### config.mk
export PLATFORM = asap7
export DESIGN_NAME = control_hazard_pipeline_flat
export DESIGN_NICKNAME = d
export VERILOG_FILES = /design/src/rtl/control_hazard_pipeline_if.sv /design/src/rtl/control_hazard_pipeline.sv /design/src/flat_wrapper.sv
export SDC_FILE = /design/constraint.sdc
export NUM_CORES = 1
export LEC_CHECK = 0
export ABC_AREA = 1
export BUFFER_PORTS_ARGS = -buffer_cell BUFx2_ASAP7_75t_R
export CORE_MARGIN = 2
export CORE_UTILIZATION = 47
export CORNER = BC
export CTS_CLUSTER_DIAMETER = 30
export DETAILED_ROUTE_END_ITERATION = 7
export GPL_TIMING_DRIVEN = 0
export PLACE_DENSITY = 0.86
export SLEW_MARGIN = 20
export SYNTH_ARGS = -nofsm -noshare
export SYNTH_HDL_FRONTEND = slang
export SYNTH_SLANG_ARGS = --single-unit
### constraint.sdc
# times in ps, capacitances in fF
create_clock -name clk -period 172 [get_ports clk]
set_clock_uncertainty 5 [all_clocks]
set_input_delay 17.2 -clock clk [delete_from_list [all_inputs] [get_ports clk]]
set_output_delay 17.2 -clock clk [all_outputs]
set_load 1 [all_outputs]
### src/rtl/control_hazard_pipeline_if.sv
// Decoder-to-pipeline control bundle for the instruction sitting in ID.
// The decoder drives it (master); the hazard/pipeline block consumes it (slave).
interface control_hazard_pipeline_if #(
  parameter int REG_ADDR_WIDTH = 5,
  parameter int ALU_OP_WIDTH   = 2
);
  logic                      id_jump;
  logic                      id_mem_to_reg;
  logic                      id_mem_write;
  logic                      id_branch;
  logic                      id_alu_src;
  logic                      id_reg_dst;
  logic                      id_reg_write;
  logic [ALU_OP_WIDTH-1:0]   id_alu_op;
  logic [REG_ADDR_WIDTH-1:0] id_rs;
  logic [REG_ADDR_WIDTH-1:0] id_rt;
  logic [REG_ADDR_WIDTH-1:0] id_rd;

  modport master (
    output id_jump, id_mem_to_reg, id_mem_write, id_branch, id_alu_src,
           id_reg_dst, id_reg_write, id_alu_op, id_rs, id_rt, id_rd
  );
  modport slave (
    input  id_jump, id_mem_to_reg, id_mem_write, id_branch, id_alu_src,
           id_reg_dst, id_reg_write, id_alu_op, id_rs, id_rt, id_rd
  );
endinterface

### src/rtl/control_hazard_pipeline.sv
// ID/EX, EX/MEM, MEM/WB control registers of the 5-stage MIPS core with
// load-use stall, branch/jump squash and EX-stage operand forwarding.

// One forwarding select per ALU operand: EX/MEM beats MEM/WB, $0 never forwards.
module fwd_unit #(
  parameter int W = 5
) (
  input  logic [W-1:0] src,
  input  logic         mem_reg_write,
  input  logic [W-1:0] mem_write_reg,
  input  logic         wb_reg_write,
  input  logic [W-1:0] wb_write_reg,
  output logic [1:0]   sel
);
  always_comb begin
    sel = 2'b00;
    if (mem_reg_write && (mem_write_reg != '0) && (mem_write_reg == src))
      sel = 2'b10;
    else if (wb_reg_write && (wb_write_reg != '0) && (wb_write_reg == src))
      sel = 2'b01;
  end
endmodule

module control_hazard_pipeline #(
  parameter int REG_ADDR_WIDTH = 5,
  parameter int ALU_OP_WIDTH   = 2
) (
  input  logic                       clk,
  input  logic                       rst,
  control_hazard_pipeline_if.slave   id_bus,
  input  logic                       ex_branch_taken,
  output logic                       stall_f,
  output logic                       flush_d,
  output logic                       ex_mem_to_reg,
  output logic                       ex_mem_write,
  output logic                       ex_branch,
  output logic                       ex_alu_src,
  output logic                       ex_reg_write,
  output logic [ALU_OP_WIDTH-1:0]    ex_alu_op,
  output logic [REG_ADDR_WIDTH-1:0]  ex_rs,
  output logic [REG_ADDR_WIDTH-1:0]  ex_rt,
  output logic [REG_ADDR_WIDTH-1:0]  ex_write_reg,
  output logic                       mem_mem_write,
  output logic                       mem_mem_to_reg,
  output logic                       mem_reg_write,
  output logic [REG_ADDR_WIDTH-1:0]  mem_write_reg,
  output logic                       wb_mem_to_reg,
  output logic                       wb_reg_write,
  output logic [REG_ADDR_WIDTH-1:0]  wb_write_reg,
  output logic [1:0]                 forward_a,
  output logic [1:0]                 forward_b
);
  localparam int NUM_OPS = 2;

  typedef struct packed {
    logic                      mem_to_reg;
    logic                      mem_write;
    logic                      branch;
    logic                      alu_src;
    logic                      reg_write;
    logic [ALU_OP_WIDTH-1:0]   alu_op;
    logic [REG_ADDR_WIDTH-1:0] rs;
    logic [REG_ADDR_WIDTH-1:0] rt;
    logic [REG_ADDR_WIDTH-1:0] write_reg;
  } idex_t;

  typedef struct packed {
    logic                      mem_write;
    logic                      mem_to_reg;
    logic                      reg_write;
    logic [REG_ADDR_WIDTH-1:0] write_reg;
  } exmem_t;

  typedef struct packed {
    logic                      mem_to_reg;
    logic                      reg_write;
    logic [REG_ADDR_WIDTH-1:0] write_reg;
  } memwb_t;

  idex_t  idex_q, idex_d, id_pkt;
  exmem_t exmem_q;
  memwb_t memwb_q;

  logic use_rs, use_rt, ex_load, lu;

  always_comb begin
    id_pkt            = '0;
    id_pkt.mem_to_reg = id_bus.id_mem_to_reg;
    id_pkt.mem_write  = id_bus.id_mem_write;
    id_pkt.branch     = id_bus.id_branch;
    id_pkt.alu_src    = id_bus.id_alu_src;
    id_pkt.reg_write  = id_bus.id_reg_write;
    id_pkt.alu_op     = id_bus.id_alu_op;
    id_pkt.rs         = id_bus.id_rs;
    id_pkt.rt         = id_bus.id_rt;
    id_pkt.write_reg  = id_bus.id_reg_dst ? id_bus.id_rd : id_bus.id_rt;
  end

  // rt is a real source for R-type, beq and sw; immediate ALU ops and loads ignore it.
  assign use_rs  = !id_bus.id_jump;
  assign use_rt  = !id_bus.id_jump && (!id_bus.id_alu_src || id_bus.id_mem_write);
  // Stores also raise MemtoReg, so RegWrite is what marks a real load.
  assign ex_load = idex_q.mem_to_reg && idex_q.reg_write;
  assign lu      = ex_load && (idex_q.write_reg != '0) &&
                   ((use_rs && (id_bus.id_rs == idex_q.write_reg)) ||
                    (use_rt && (id_bus.id_rt == idex_q.write_reg)));

  always_comb begin
    stall_f = 1'b0;
    flush_d = 1'b0;
    idex_d  = id_pkt;
    if (rst) begin
      idex_d = '0;
    end else if (ex_branch_taken) begin
      flush_d = 1'b1;
      idex_d  = '0;
    end else if (lu) begin
      stall_f = 1'b1;
      idex_d  = '0;
    end else if (id_bus.id_jump) begin
      flush_d = 1'b1;
    end
  end

  always_ff @(posedge clk) begin
    if (rst) begin
      idex_q  <= '0;
      exmem_q <= '0;
      memwb_q <= '0;
    end else begin
      idex_q  <= idex_d;
      exmem_q <= '{mem_write:  idex_q.mem_write,  mem_to_reg: idex_q.mem_to_reg,
                   reg_write:  idex_q.reg_write,  write_reg:  idex_q.write_reg};
      memwb_q <= '{mem_to_reg: exmem_q.mem_to_reg, reg_write: exmem_q.reg_write,
                   write_reg:  exmem_q.write_reg};
    end
  end

  assign ex_mem_to_reg  = idex_q.mem_to_reg;
  assign ex_mem_write   = idex_q.mem_write;
  assign ex_branch      = idex_q.branch;
  assign ex_alu_src     = idex_q.alu_src;
  assign ex_reg_write   = idex_q.reg_write;
  assign ex_alu_op      = idex_q.alu_op;
  assign ex_rs          = idex_q.rs;
  assign ex_rt          = idex_q.rt;
  assign ex_write_reg   = idex_q.write_reg;
  assign mem_mem_write  = exmem_q.mem_write;
  assign mem_mem_to_reg = exmem_q.mem_to_reg;
  assign mem_reg_write  = exmem_q.reg_write;
  assign mem_write_reg  = exmem_q.write_reg;
  assign wb_mem_to_reg  = memwb_q.mem_to_reg;
  assign wb_reg_write   = memwb_q.reg_write;
  assign wb_write_reg   = memwb_q.write_reg;

  logic [NUM_OPS-1:0][REG_ADDR_WIDTH-1:0] ex_src;
  logic [NUM_OPS-1:0][1:0]                fwd;

  assign ex_src = {idex_q.rt, idex_q.rs};

  for (genvar g = 0; g < NUM_OPS; g++) begin : g_fwd
    fwd_unit #(.W(REG_ADDR_WIDTH)) u_fwd (
      .src           (ex_src[g]),
      .mem_reg_write (exmem_q.reg_write),
      .mem_write_reg (exmem_q.write_reg),
      .wb_reg_write  (memwb_q.reg_write),
      .wb_write_reg  (memwb_q.write_reg),
      .sel           (fwd[g])
    );
  end

  assign forward_a = fwd[0];
  assign forward_b = fwd[1];
endmodule
### src/flat_wrapper.sv
// flat-port wrapper written by rule: the top's interface ports become plain ports
module control_hazard_pipeline_flat 
#(
  parameter int REG_ADDR_WIDTH = 5,
  parameter int ALU_OP_WIDTH   = 2
)
  (clk, rst, ex_branch_taken, stall_f, flush_d, ex_mem_to_reg, ex_mem_write, ex_branch, ex_alu_src, ex_reg_write, ex_alu_op, ex_rs, ex_rt, ex_write_reg, mem_mem_write, mem_mem_to_reg, mem_reg_write, mem_write_reg, wb_mem_to_reg, wb_reg_write, wb_write_reg, forward_a, forward_b, id_bus_id_jump, id_bus_id_mem_to_reg, id_bus_id_mem_write, id_bus_id_branch, id_bus_id_alu_src, id_bus_id_reg_dst, id_bus_id_reg_write, id_bus_id_alu_op, id_bus_id_rs, id_bus_id_rt, id_bus_id_rd);
  control_hazard_pipeline_if #(.REG_ADDR_WIDTH(REG_ADDR_WIDTH), .ALU_OP_WIDTH(ALU_OP_WIDTH)) id_bus_i ();
  input  logic clk;
  input  logic rst;
  input  logic ex_branch_taken;
  output logic stall_f;
  output logic flush_d;
  output logic ex_mem_to_reg;
  output logic ex_mem_write;
  output logic ex_branch;
  output logic ex_alu_src;
  output logic ex_reg_write;
  output logic [ALU_OP_WIDTH-1:0] ex_alu_op;
  output logic [REG_ADDR_WIDTH-1:0] ex_rs;
  output logic [REG_ADDR_WIDTH-1:0] ex_rt;
  output logic [REG_ADDR_WIDTH-1:0] ex_write_reg;
  output logic mem_mem_write;
  output logic mem_mem_to_reg;
  output logic mem_reg_write;
  output logic [REG_ADDR_WIDTH-1:0] mem_write_reg;
  output logic wb_mem_to_reg;
  output logic wb_reg_write;
  output logic [REG_ADDR_WIDTH-1:0] wb_write_reg;
  output logic [1:0] forward_a;
  output logic [1:0] forward_b;
  input wire logic [$bits(id_bus_i.id_jump)-1:0] id_bus_id_jump;
  input wire logic [$bits(id_bus_i.id_mem_to_reg)-1:0] id_bus_id_mem_to_reg;
  input wire logic [$bits(id_bus_i.id_mem_write)-1:0] id_bus_id_mem_write;
  input wire logic [$bits(id_bus_i.id_branch)-1:0] id_bus_id_branch;
  input wire logic [$bits(id_bus_i.id_alu_src)-1:0] id_bus_id_alu_src;
  input wire logic [$bits(id_bus_i.id_reg_dst)-1:0] id_bus_id_reg_dst;
  input wire logic [$bits(id_bus_i.id_reg_write)-1:0] id_bus_id_reg_write;
  input wire logic [$bits(id_bus_i.id_alu_op)-1:0] id_bus_id_alu_op;
  input wire logic [$bits(id_bus_i.id_rs)-1:0] id_bus_id_rs;
  input wire logic [$bits(id_bus_i.id_rt)-1:0] id_bus_id_rt;
  input wire logic [$bits(id_bus_i.id_rd)-1:0] id_bus_id_rd;
  assign id_bus_i.id_jump = id_bus_id_jump;
  assign id_bus_i.id_mem_to_reg = id_bus_id_mem_to_reg;
  assign id_bus_i.id_mem_write = id_bus_id_mem_write;
  assign id_bus_i.id_branch = id_bus_id_branch;
  assign id_bus_i.id_alu_src = id_bus_id_alu_src;
  assign id_bus_i.id_reg_dst = id_bus_id_reg_dst;
  assign id_bus_i.id_reg_write = id_bus_id_reg_write;
  assign id_bus_i.id_alu_op = id_bus_id_alu_op;
  assign id_bus_i.id_rs = id_bus_id_rs;
  assign id_bus_i.id_rt = id_bus_id_rt;
  assign id_bus_i.id_rd = id_bus_id_rd;
  control_hazard_pipeline #(.REG_ADDR_WIDTH(REG_ADDR_WIDTH), .ALU_OP_WIDTH(ALU_OP_WIDTH)) u_core (.clk(clk), .rst(rst), .id_bus(id_bus_i), .ex_branch_taken(ex_branch_taken), .stall_f(stall_f), .flush_d(flush_d), .ex_mem_to_reg(ex_mem_to_reg), .ex_mem_write(ex_mem_write), .ex_branch(ex_branch), .ex_alu_src(ex_alu_src), .ex_reg_write(ex_reg_write), .ex_alu_op(ex_alu_op), .ex_rs(ex_rs), .ex_rt(ex_rt), .ex_write_reg(ex_write_reg), .mem_mem_write(mem_mem_write), .mem_mem_to_reg(mem_mem_to_reg), .mem_reg_write(mem_reg_write), .mem_write_reg(mem_write_reg), .wb_mem_to_reg(wb_mem_to_reg), .wb_reg_write(wb_reg_write), .wb_write_reg(wb_write_reg), .forward_a(forward_a), .forward_b(forward_b));
endmodule
# After elaboration in Yosys (flattened, before gate mapping)
# Cells that the tools add are included.
# W data, S select, Z words.
# totals
register_bits	37
inputBits	27
elab_cells	54
# op_classes
n_eq_ne	6
reduce_logical	20
n_mux	12
# ops
op	count
$eq A5 B5 Y1	6
$reduce_bool A5 Y1	3
$logic_and A1 B1 Y1	12
$mux W1	9
$mux W5	1
$mux W2	2
$reduce_or A3 Y1	1
$logic_not A1 Y1	2
$logic_or A1 B1 Y1	2

# Depth between registers and ports, before layout
# Gate-level depths: netlist of run 1.
# depth
word_depth	9
depth_mapped	7
mapped_depth_nobuf	6

# Hierarchy
# From an unflattened synthesis of run 1, not the netlist that was laid out.
# unflattened
hier_cells	229
hier_area_um2	30.720
# modules_own_cells
module	instances	seq_area_each_um2	area_per_inst_um2	cells_per_inst
control_hazard_pipeline	1	10.789	23.255	173
fwd_unit	2	0.000	3.732	28

# Least setup slack after synthesis of run 1
# No wires, ideal clock.
# synth_timing
path_kind	register -> register
from	register u_core.idex_q, in the netlist u_core.ex_write_reg[3]
to	register u_core.idex_q, in the netlist u_core.ex_rs[3]
arrival_ps	156.1
stages_incl_launch_ff	7
setup_slack_ps	-1.9
required_ps	154.2
period_less_slack_ps	173.9
path_cell_list	DFFHQNx1 XNOR2x2 NOR2x1 NAND3x1 AOI21x1 BUFx12f NOR3x1
# synth_between
elab_chain_cells	5
# synth_rtl
element	line	rtl
from (decl)	control_hazard_pipeline.sv:80	idex_t idex_q, idex_d, id_pkt;
from (signal assigned)	control_hazard_pipeline.sv:131	idex_q <= idex_d;
$eq A5 B5 Y1 (on tied branches)	control_hazard_pipeline.sv:105, control_hazard_pipeline.sv:106	
$logic_and A1 B1 Y1 (on tied branches)	control_hazard_pipeline.sv:105, control_hazard_pipeline.sv:106	
$logic_or A1 B1 Y1	control_hazard_pipeline.sv:105	((use_rs && (id_bus.id_rs == idex_q.write_reg)) ||
$logic_and A1 B1 Y1 *	control_hazard_pipeline.sv:104	assign lu = ex_load && (idex_q.write_reg != '0) &&
$reduce_or A3 Y1 (no source line) *	-	
# Mark *: on every way between the ends. The rest lies on a longest branch, timed or not.
# A chain may end at the register's enable or synchronous reset.

# Worst setup path in the final report of run 1
# layout_timing
from	register u_core.exmem_q, in the netlist u_core.mem_write_reg[0]
to	output forward_a[0]
# layout_between
elab_chain_cells	4
# layout_rtl
element	line	rtl
from (decl)	control_hazard_pipeline.sv:81	exmem_t exmem_q;
from (signal assigned)	control_hazard_pipeline.sv:132	exmem_q <= '{mem_write: idex_q.mem_write, mem_to_reg: idex_q.mem_to_reg,
$reduce_bool A5 Y1	control_hazard_pipeline.sv:17	if (mem_reg_write && (mem_write_reg != '0) && (mem_write_reg == src))
$logic_and A1 B1 Y1	control_hazard_pipeline.sv:17	
$logic_and A1 B1 Y1 *	control_hazard_pipeline.sv:17	
$mux W2 *	control_hazard_pipeline.sv:17	
to (decl)	flat_wrapper.sv:30	output logic [1:0] forward_a;
# Marked as above.

==> qor.yml, run 1 <==
critPathLaunch: "u_core.mem_write_reg[0]"
ys_ff_latch: 37
rows: 28
power_mw: 0.702
crit_fanout: 5
ys_top_cells_by_count: "INVx1, DFFHQNx1, NOR2x1"
ys_types: 20
drv_cap: 0
cts_sinks: 37
r2r-start: "u_core.ex_write_reg[2]"
place.gp.congestion: 0.518
avgRoutedWirePerCell_um: 1.49
cp-start-kind: "flip-flop"
h-tree-depth: 2
syn_avg_cell_area_um2: 0.134
tightest_slew_ps: 54.6
routed_wl_um: 571
via_per_inst: 5.09
path_buf_inv: 1
dieArea_um2: 138
grt_pass1_wl_um: 886
hold_violations: 0
status: "complete, but fails checks"
violations: "negative setup slack"
power_frac_clock: 0.302
grt_max_degree: 12
synthesis.nets: 238
synth-async-reset-ratio: 0
crit_path_frequent_cell: "NOR2x1"
grt_pass1_vias: 1890
yosys.area.top_type: "DFFHQNx1"
num_antenna_cells: 0
syn_area_um2: 28.3
yosys.area.top_type_share: 0.382
via_count: 1943
drtAntennaViolNets: 0
min_from: "id_bus_id_alu_src"
crit_chain: "XNOR2x2 > AND4x1 > NAND2x1 > NOR2x1 > NOR2x1 > BUFx3"
first_pass_iters: 2
yosys-top-cells-area: "DFFHQNx1, NOR3x1, XNOR2x2, INVx1, NOR2x1"
yosys.cell_count.top_type: "INVx1"
final.setup.tns_ps: -202
combPwrFrac: 0.204
switching_share: 0.252
area_delta_synth_final_pct: 37.6
boundaryPins: 70
pwr-share-seq: 0.494
post-route-period-util: 1.18
crit_path_end_kind: "output port"
clk_latency_ps: 38
nets: 352
irDropWorstVdd_mv: 5.76
initialDrtViolationCount: 35
max_freq_mhz: 4930
powerDensity_mw_per_mm2: 18100
crit_family: "flip-flops"
syn-instance-count: 211
drc: 0
cts_inserted_buffers: 5
cp_slowest_cell: "DFFHQNx2"
yosys_warnings: 1
hold-worst-slack_ps: 1.05
track_usage: 0.0507
drive_gt1_frac: 0.525
rsz0062_at_grt: "yes"
worstSetupPathType: "flip-flop to output port"
slew_viol_final: 0
place_hpwl_um: 468
cp.arrival_ps: 181
p_sw_mw: 0.177
overflow: 0
clk_path_buf_depth: 2
die_x_um: 11.8
hold_path.class: "input pin to flip-flop"
cts_tree: "built"
cts-root-buf: "BUFx2"
power.internal_mw: 0.525
synth-main-ff-cell: "DFFHQNx1"
cellLeakagePower_nw: 24.6
cp.required_ps: 150
start_util: 0.487
min_period_ps: 203
layout_setup_ws_ps: -30.8
yosysSeqAreaShare: 0.382
slew_headroom: 0.829
cp_slowest_stage_delay_ps: 54
clk_pin_slew_ps: 25
portBuffers: 67
setup_viol: 25
die_y_um: 11.8
core_area_um2: 58.0
## per-stage QoR
step	instance area [um^2]	setup slack, ps	util	cells
5_1_grt	38.9	-37.4	0.671	382
4_1_cts	38.5	-30.4	0.664	377
3_3_place_gp	34.8	-15.8	0.600	334
2_1_floorplan	28.3	-1.73	-	211
3_5_place_dp	34.8	-17.0	0.600	334
6_report	38.9	-30.8	0.671	382
## routing by layer
metal  track usage  wire length, um  vias to the layer above
M1               -                -                      844
M2          0.0931              210                      980
M3           0.106              272                       81
M4          0.0250               46                       36
M5          0.0236               40                        2
M6               0                0                        0
M7               0                0                        -
## power groups by stage
stage | logic [mW] | registers [mW] | clock network, mW
finish | 0.143 | 0.347 | 0.212
global placement | 0.122 | 0.359 | 0
floorplan | 0.0899 | 0.357 | 0
CTS | 0.142 | 0.346 | 0.213
global route | 0.150 | 0.348 | 0.224
detailed placement | 0.124 | 0.359 | 0
## kinds of logic after synthesis
group	Yosys count	synth area share
and+or+nand+nor	71	0.293
DFF	37	0.382
AOI/OAI and AO/OA	10	0.0361
buffers and inverters	63	0.119
xor gates and xnor gates	30	0.170
## worst register-to-register path, stage delays in order (launching register included)
cell and delay [ps]:
DFFHQNx2 51, XNOR2x2 25, NOR2x1 10, NAND3x1 13, AOI21x1 12, BUFx3 22
BUFx12f 19, NOR3x1 11
## final timing paths
check / to / depth (start not counted) / slack [ps]
setup / recovery: forward_a[0] / 6 / -31
hold / removal: u_core.ex_alu_src / 4 / 1
setup reg to reg: u_core.ex_rt[2] / 7 / -5
hold reg to reg: u_core.mem_mem_write / 1 / 31
## layout by cell type, fill, tap and decap left out, drive strengths merged
cell type  netlist  routed
AO21             2       2
NAND2            7       7
OA21             6       6
AOI21            2       2
AND2             3       3
NOR3            23      23
INV             56      56
NOR2            26      26
OR3              1       1
NAND3            3       3
AND3             5       5
XNOR2           22      22
AND4             2       2
OR4              1       1
DFFHQN          37      37
BUF              7     122
XOR2             8       8
## what timing repair did
| item | in CTS | in global routing |
|---|---|---|
| endpoints found under the setup margin | 25 | 25 |
| endpoints found under the hold margin | 22 | 4 |
| pin swaps | 9 | 6 |
| hold buffers | 24 | 4 |
| gates cloned | 0 | 0 |
| setup buffers | 11 | 2 |
| gates resized for setup | 11 | 2 |
## layout make-up
type                            instances  area, um^2
Buffer                                  7       0.904
Clock buffer                            8       0.831
Fill cell                             296        19.1
Inverter                               56        2.45
Multi-Input combinational cell        111        14.1
Sequential cell                        37        10.9
Tap cell                               56        1.63
Timing Repair Buffer                  107        8.03
Power figures use the tool's default switching activity.
==> inputs of run 2 (changes only) <==
--- a/config.mk
+++ b/config.mk
@@ -14,6 +14,7 @@
 export DETAILED_ROUTE_END_ITERATION = 7
 export GPL_TIMING_DRIVEN = 0
 export PLACE_DENSITY = 0.86
+export REMOVE_ABC_BUFFERS = 1
 export SLEW_MARGIN = 20
 export SYNTH_ARGS = -nofsm -noshare
 export SYNTH_HDL_FRONTEND = slang
==> qor.yml, run 2 (synthesized netlist as in run 1, its figures left out) <==
grt_max_degree: 23
grt_pass1_wl_um: 935
power_mw: 0.655
drv_cap: 0
crit_fanout: 5
multiInputGateArea_um2: 14.7
crit_chain: "XNOR2x2 > NOR2x1 > NAND3x1 > AOI21x1 > BUFx6f > AND2x4 > BUFx6f"
boundaryPins: 70
dieArea_um2: 138
post-route-period-util: 1.25
track_usage: 0.0535
area_delta_synth_final_pct: 41.0
final_common_cell: "BUFx2"
clk_latency_ps: 38
via_count: 1952
pre_cts_slack_ps: -58.3
ff_latch_area_um2: 10.9
cts_sinks: 37
min_period_ps: 216
routed_wl_um: 599
layout_setup_ws_ps: -43.6
place_hpwl_um: 465
final.fill_count: 276
cp.required_ps: 150
cts-root-buf: "BUFx2"
nets: 351
avgRoutedWirePerCell_um: 1.58
cellLeakagePower_nw: 25.9
cp-start-kind: "flip-flop"
initialDrtViolationCount: 39
drc: 0
worstSetupPathType: "flip-flop to output port"
die_x_um: 11.8
hold_violations: 0
portBuffers: 69
via_per_inst: 5.14
die_y_um: 11.8
cp.arrival_ps: 193
num_antenna_cells: 0
drive_gt1_frac: 0.537
cts_tree: "built"
rsz0062_at_grt: "yes"
tightest_slew_ps: 132
hold_path.class: "input pin to flip-flop"
clk_path_buf_depth: 2
place.gp.congestion: 0.519
cp_slowest_cell: "DFFHQNx2"
powerDensity_mw_per_mm2: 16400
status: "complete, but fails checks"
overflow: 0
crit_path_frequent_cell: "BUFx6f"
start_util: 0.487
irDropWorstVdd_mv: 4.72
max_freq_mhz: 4640
h-tree-depth: 2
clk_pin_slew_ps: 25
cp_slowest_stage_delay_ps: 54
slew_headroom: 0.588
core_area_um2: 58.0
hold-worst-slack_ps: 2.25
crit_path_end_kind: "output port"
cts_inserted_buffers: 5
setup_viol: 21
drtAntennaViolNets: 0
layout_common_cells: "BUFx2, INVx1, DFFHQNx1"
grt_pass1_vias: 1963
rows: 28
violations: "negative setup slack"
slew_viol_final: 0
first_pass_iters: 3
[run 2: cell count changes in the layout (fill, tap and decap cells not counted), sizes merged]
| cell | before | now |
|---|---|---|
| BUF | 122 | 120 |
[run 2: final timing paths]
check,from,endpoint,slack (ps),depth (start not counted)
setup / recovery,u_core.ex_write_reg[1],stall_f,-44,7
hold / removal,id_bus_id_alu_src,u_core.ex_alu_src,2,4
setup reg to reg,u_core.ex_write_reg[1],u_core.ex_branch,-30,9
hold reg to reg,u_core.ex_mem_write,u_core.mem_mem_write,32,1
[run 2: critical path, delay by kind of cell, from the launching register on]
kind / cells / cell delay [ps]
AO/OA/AOI/OAI: 1 / 11
XOR/XNOR: 1 / 26
buffers and inverters: 2 / 26
flip-flops: 1 / 54
AND/OR/NAND/NOR: 3 / 37
[run 2: per-layer routing]
metal / vias up / routed length, um / GRT usage
M1: 837 / - / -
M6: 0 / 0 / 0
M2: 982 / 205 / 0.0931
M7: - / 0 / 0
M4: 38 / 55 / 0.0250
M3: 95 / 293 / 0.115
M5: 0 / 45 / 0.0278
[run 2: cell type report]
type / instances / area share
clock buffers: 7 / 0.0139
inverters: 56 / 0.0619
multi-input cells: 111 / 0.369
flip-flops and latches: 37 / 0.274
well taps: 56 / 0.0410
repair buffers: 113 / 0.240
[run 2: what timing repair did]
item / in CTS / in global routing
gates resized for setup: 30 / 7
setup buffers: 13 / 3
endpoints found under the hold margin: 21 / 3
cloned: 1 / 0
pin swaps: 10 / 2
setup endpoints to repair: 27 / 26
hold buffers: 23 / 3
[run 2: power breakdown]
| part | internal (mW) | leakage (nW) | switching, mW |
|---|---|---|---|
| Combinational | 0.0845 | 19.1 | 0.0606 |
| Clock | 0.0607 | 0.348 | 0.103 |
| Sequential | 0.334 | 6.44 | 0.0121 |
| Total | 0.479 | 25.9 | 0.175 |
[run 2: through the flow]
step | TNS (ps) | util | std cells | instance area [um^2]
final | -546 | 0.687 | 380 | 39.8
after global routing | -646 | 0.687 | 380 | 39.8
after CTS | -519 | 0.671 | 375 | 38.9
after detailed placement | -1267 | 0.593 | 331 | 34.4
after global placement | -1636 | 0.587 | 329 | 34.0
after floorplan | -1242 | - | 204 | 27.4
==> inputs of run 3 (changes only) <==
--- a/config.mk
+++ b/config.mk
@@ -7,14 +7,16 @@
 export LEC_CHECK = 0
 export ABC_AREA = 1
 export BUFFER_PORTS_ARGS = -buffer_cell BUFx2_ASAP7_75t_R
+export CAP_MARGIN = 20
 export CORE_MARGIN = 2
-export CORE_UTILIZATION = 47
+export CORE_UTILIZATION = 46
 export CORNER = BC
 export CTS_CLUSTER_DIAMETER = 30
 export DETAILED_ROUTE_END_ITERATION = 7
 export GPL_TIMING_DRIVEN = 0
-export PLACE_DENSITY = 0.86
+export PLACE_DENSITY = 0.84
 export REMOVE_ABC_BUFFERS = 1
+export SKIP_CTS_REPAIR_TIMING = 1
 export SLEW_MARGIN = 20
 export SYNTH_ARGS = -nofsm -noshare
 export SYNTH_HDL_FRONTEND = slang
==> qor.yml, run 3 (synthesized netlist as in run 1, its figures left out) <==
first_pass_iters: 2
cellLeakagePower_nw: 25.7
grt_pass1_wl_um: 811
violations: "negative setup slack"
die_y_um: 11.8
clk_latency_ps: 38
final.setup.tns_ps: -320
power_frac_clock: 0.300
crit_family: "flip-flops"
max_freq_mhz: 4710
cp_slowest_stage_delay_ps: 53
m2Wirelength_um: 192
drc: 0
pwr-share-seq: 0.493
nets: 357
portBuffers: 69
num_antenna_cells: 0
routed_wl_um: 561
critPathCapture: "stall_f"
initialDrtViolationCount: 26
critPathLaunch: "u_core.ex_write_reg[1]"
clk_path_buf_depth: 2
crit_fanout: 6
dpl-instance-area_um2: 34.3
min_from: "id_bus_id_alu_src"
grt_pass1_vias: 1775
dieArea_um2: 140
path_buf_inv: 1
wl_m4_um: 62
status: "complete, but fails checks"
core_area_um2: 58.8
tightest_slew_ps: 127
slew_headroom: 0.602
drive_gt1_frac: 0.547
cp.required_ps: 150
post-route-period-util: 1.24
layoutNonFillerInstCount: 387
grt_max_degree: 23
crit_path_end_kind: "output port"
rsz0062_at_grt: "yes"
crit_chain: "XNOR2x2 > NOR2x1 > NAND3x1 > AOI21x1 > AND2x2 > BUFx3"
cts-root-buf: "BUFx2"
switching_share: 0.251
worstSetupPathType: "flip-flop to output port"
dp_cells: 331
avgRoutedWirePerCell_um: 1.45
min_period_ps: 212
hold_path.class: "input pin to flip-flop"
rrSetupSlack_ps: -15
final_common_cell: "BUFx2"
combPwrFrac: 0.207
cts_inserted_buffers: 5
overflow: 0
setup_viol: 23
reg2regPathDepth: 7
drv_cap: 0
r2r-end: "u_core.ex_rt[2]"
hold_violations: 0
drtAntennaViolNets: 0
place_hpwl_um: 455
start_util: 0.481
track_usage: 0.0462
cp-start-kind: "flip-flop"
boundaryPins: 70
finalInstanceArea_um2: 40.0
clk_pin_slew_ps: 23
area_delta_synth_final_pct: 41.6
powerDensity_mw_per_mm2: 17600
place.gp.congestion: 0.563
p_sw_mw: 0.176
via_count: 1935
via_per_inst: 5.00
rows: 28
cp_num_cells: 6
power.internal_mw: 0.527
layout_setup_ws_ps: -40.5
cts_sinks: 37
layout_common_cells: "BUFx2, INVx1, DFFHQNx1"
slew_viol_final: 0
r2r-start: "u_core.ex_write_reg[1]"
cp.arrival_ps: 190
cts_tree: "built"
hold-worst-slack_ps: 2.11
die_x_um: 11.8
irDropWorstVdd_mv: 5.71
h-tree-depth: 2
wl_m3_um: 253
final_util: 0.681
cp_slowest_cell: "DFFHQNx2"
-- run 3: cell count changes in the layout (fill, tap and decap cells not counted) --
cell     delta
BUFx3       +6
BUFx12f     -3
BUFx2       +2
AND2x2      +1
AND2x4      -1
BUFx12      +1
BUFx4f      +1
-- run 3: worst reg2reg max path, stage by stage, from the launching register on --
cell,delay [ps]
DFFHQNx2,53
XNOR2x2,26
NOR2x1,9
NAND3x1,11
AOI21x1,19
BUFx3,24
BUFx12f,17
NOR3x1,10
-- run 3: worst min path at each step --
stage / cells past startpoint / end
2_1_floorplan: 1 / u_core.mem_mem_to_reg
4_1_cts: 3 / u_core.ex_alu_op[1]
5_1_grt: 4 / u_core.ex_alu_src
3_3_place_gp: 3 / u_core.ex_mem_to_reg
6_report: 4 / u_core.ex_alu_src
3_5_place_dp: 3 / u_core.ex_alu_op[1]
-- run 3: area by class of cell --
cell class	instances	area, um^2
fillers	287	18.8
well taps	56	1.63
multi-input cells	111	14.6
flip-flops and latches	37	10.9
repair buffers	119	9.52
clock buffers	8	0.831
inverters	56	2.46
-- run 3: routing by layer --
layer | part of all wire | up-vias | global-route usage
M1 | - | 851 | -
M2 | 0.34 | 946 | 0.0835
M3 | 0.45 | 100 | 0.0858
M4 | 0.11 | 38 | 0.0251
M5 | 0.093 | 0 | 0.0347
M6 | 0 | 0 | 0
M7 | 0 | - | 0
-- run 3: metrics by stage --
stage | power (mW) | worst slack, ps
6_report | 0.703 | -40.5
5_1_grt | 0.725 | -47.4
4_1_cts | 0.684 | -69.0
3_5_place_dp | 0.482 | -57.1
3_3_place_gp | 0.481 | -92.3
2_1_floorplan | 0.442 | -64.2
-- run 3: power by group through the flow --
stage | Sequential, mW | Combinational [mW] | Clock, mW
floorplan | 0.357 | 0.0841 | 0
global placement | 0.359 | 0.122 | 0
detailed placement | 0.359 | 0.123 | 0
CTS | 0.346 | 0.123 | 0.214
global route | 0.348 | 0.153 | 0.225
finish | 0.347 | 0.146 | 0.211
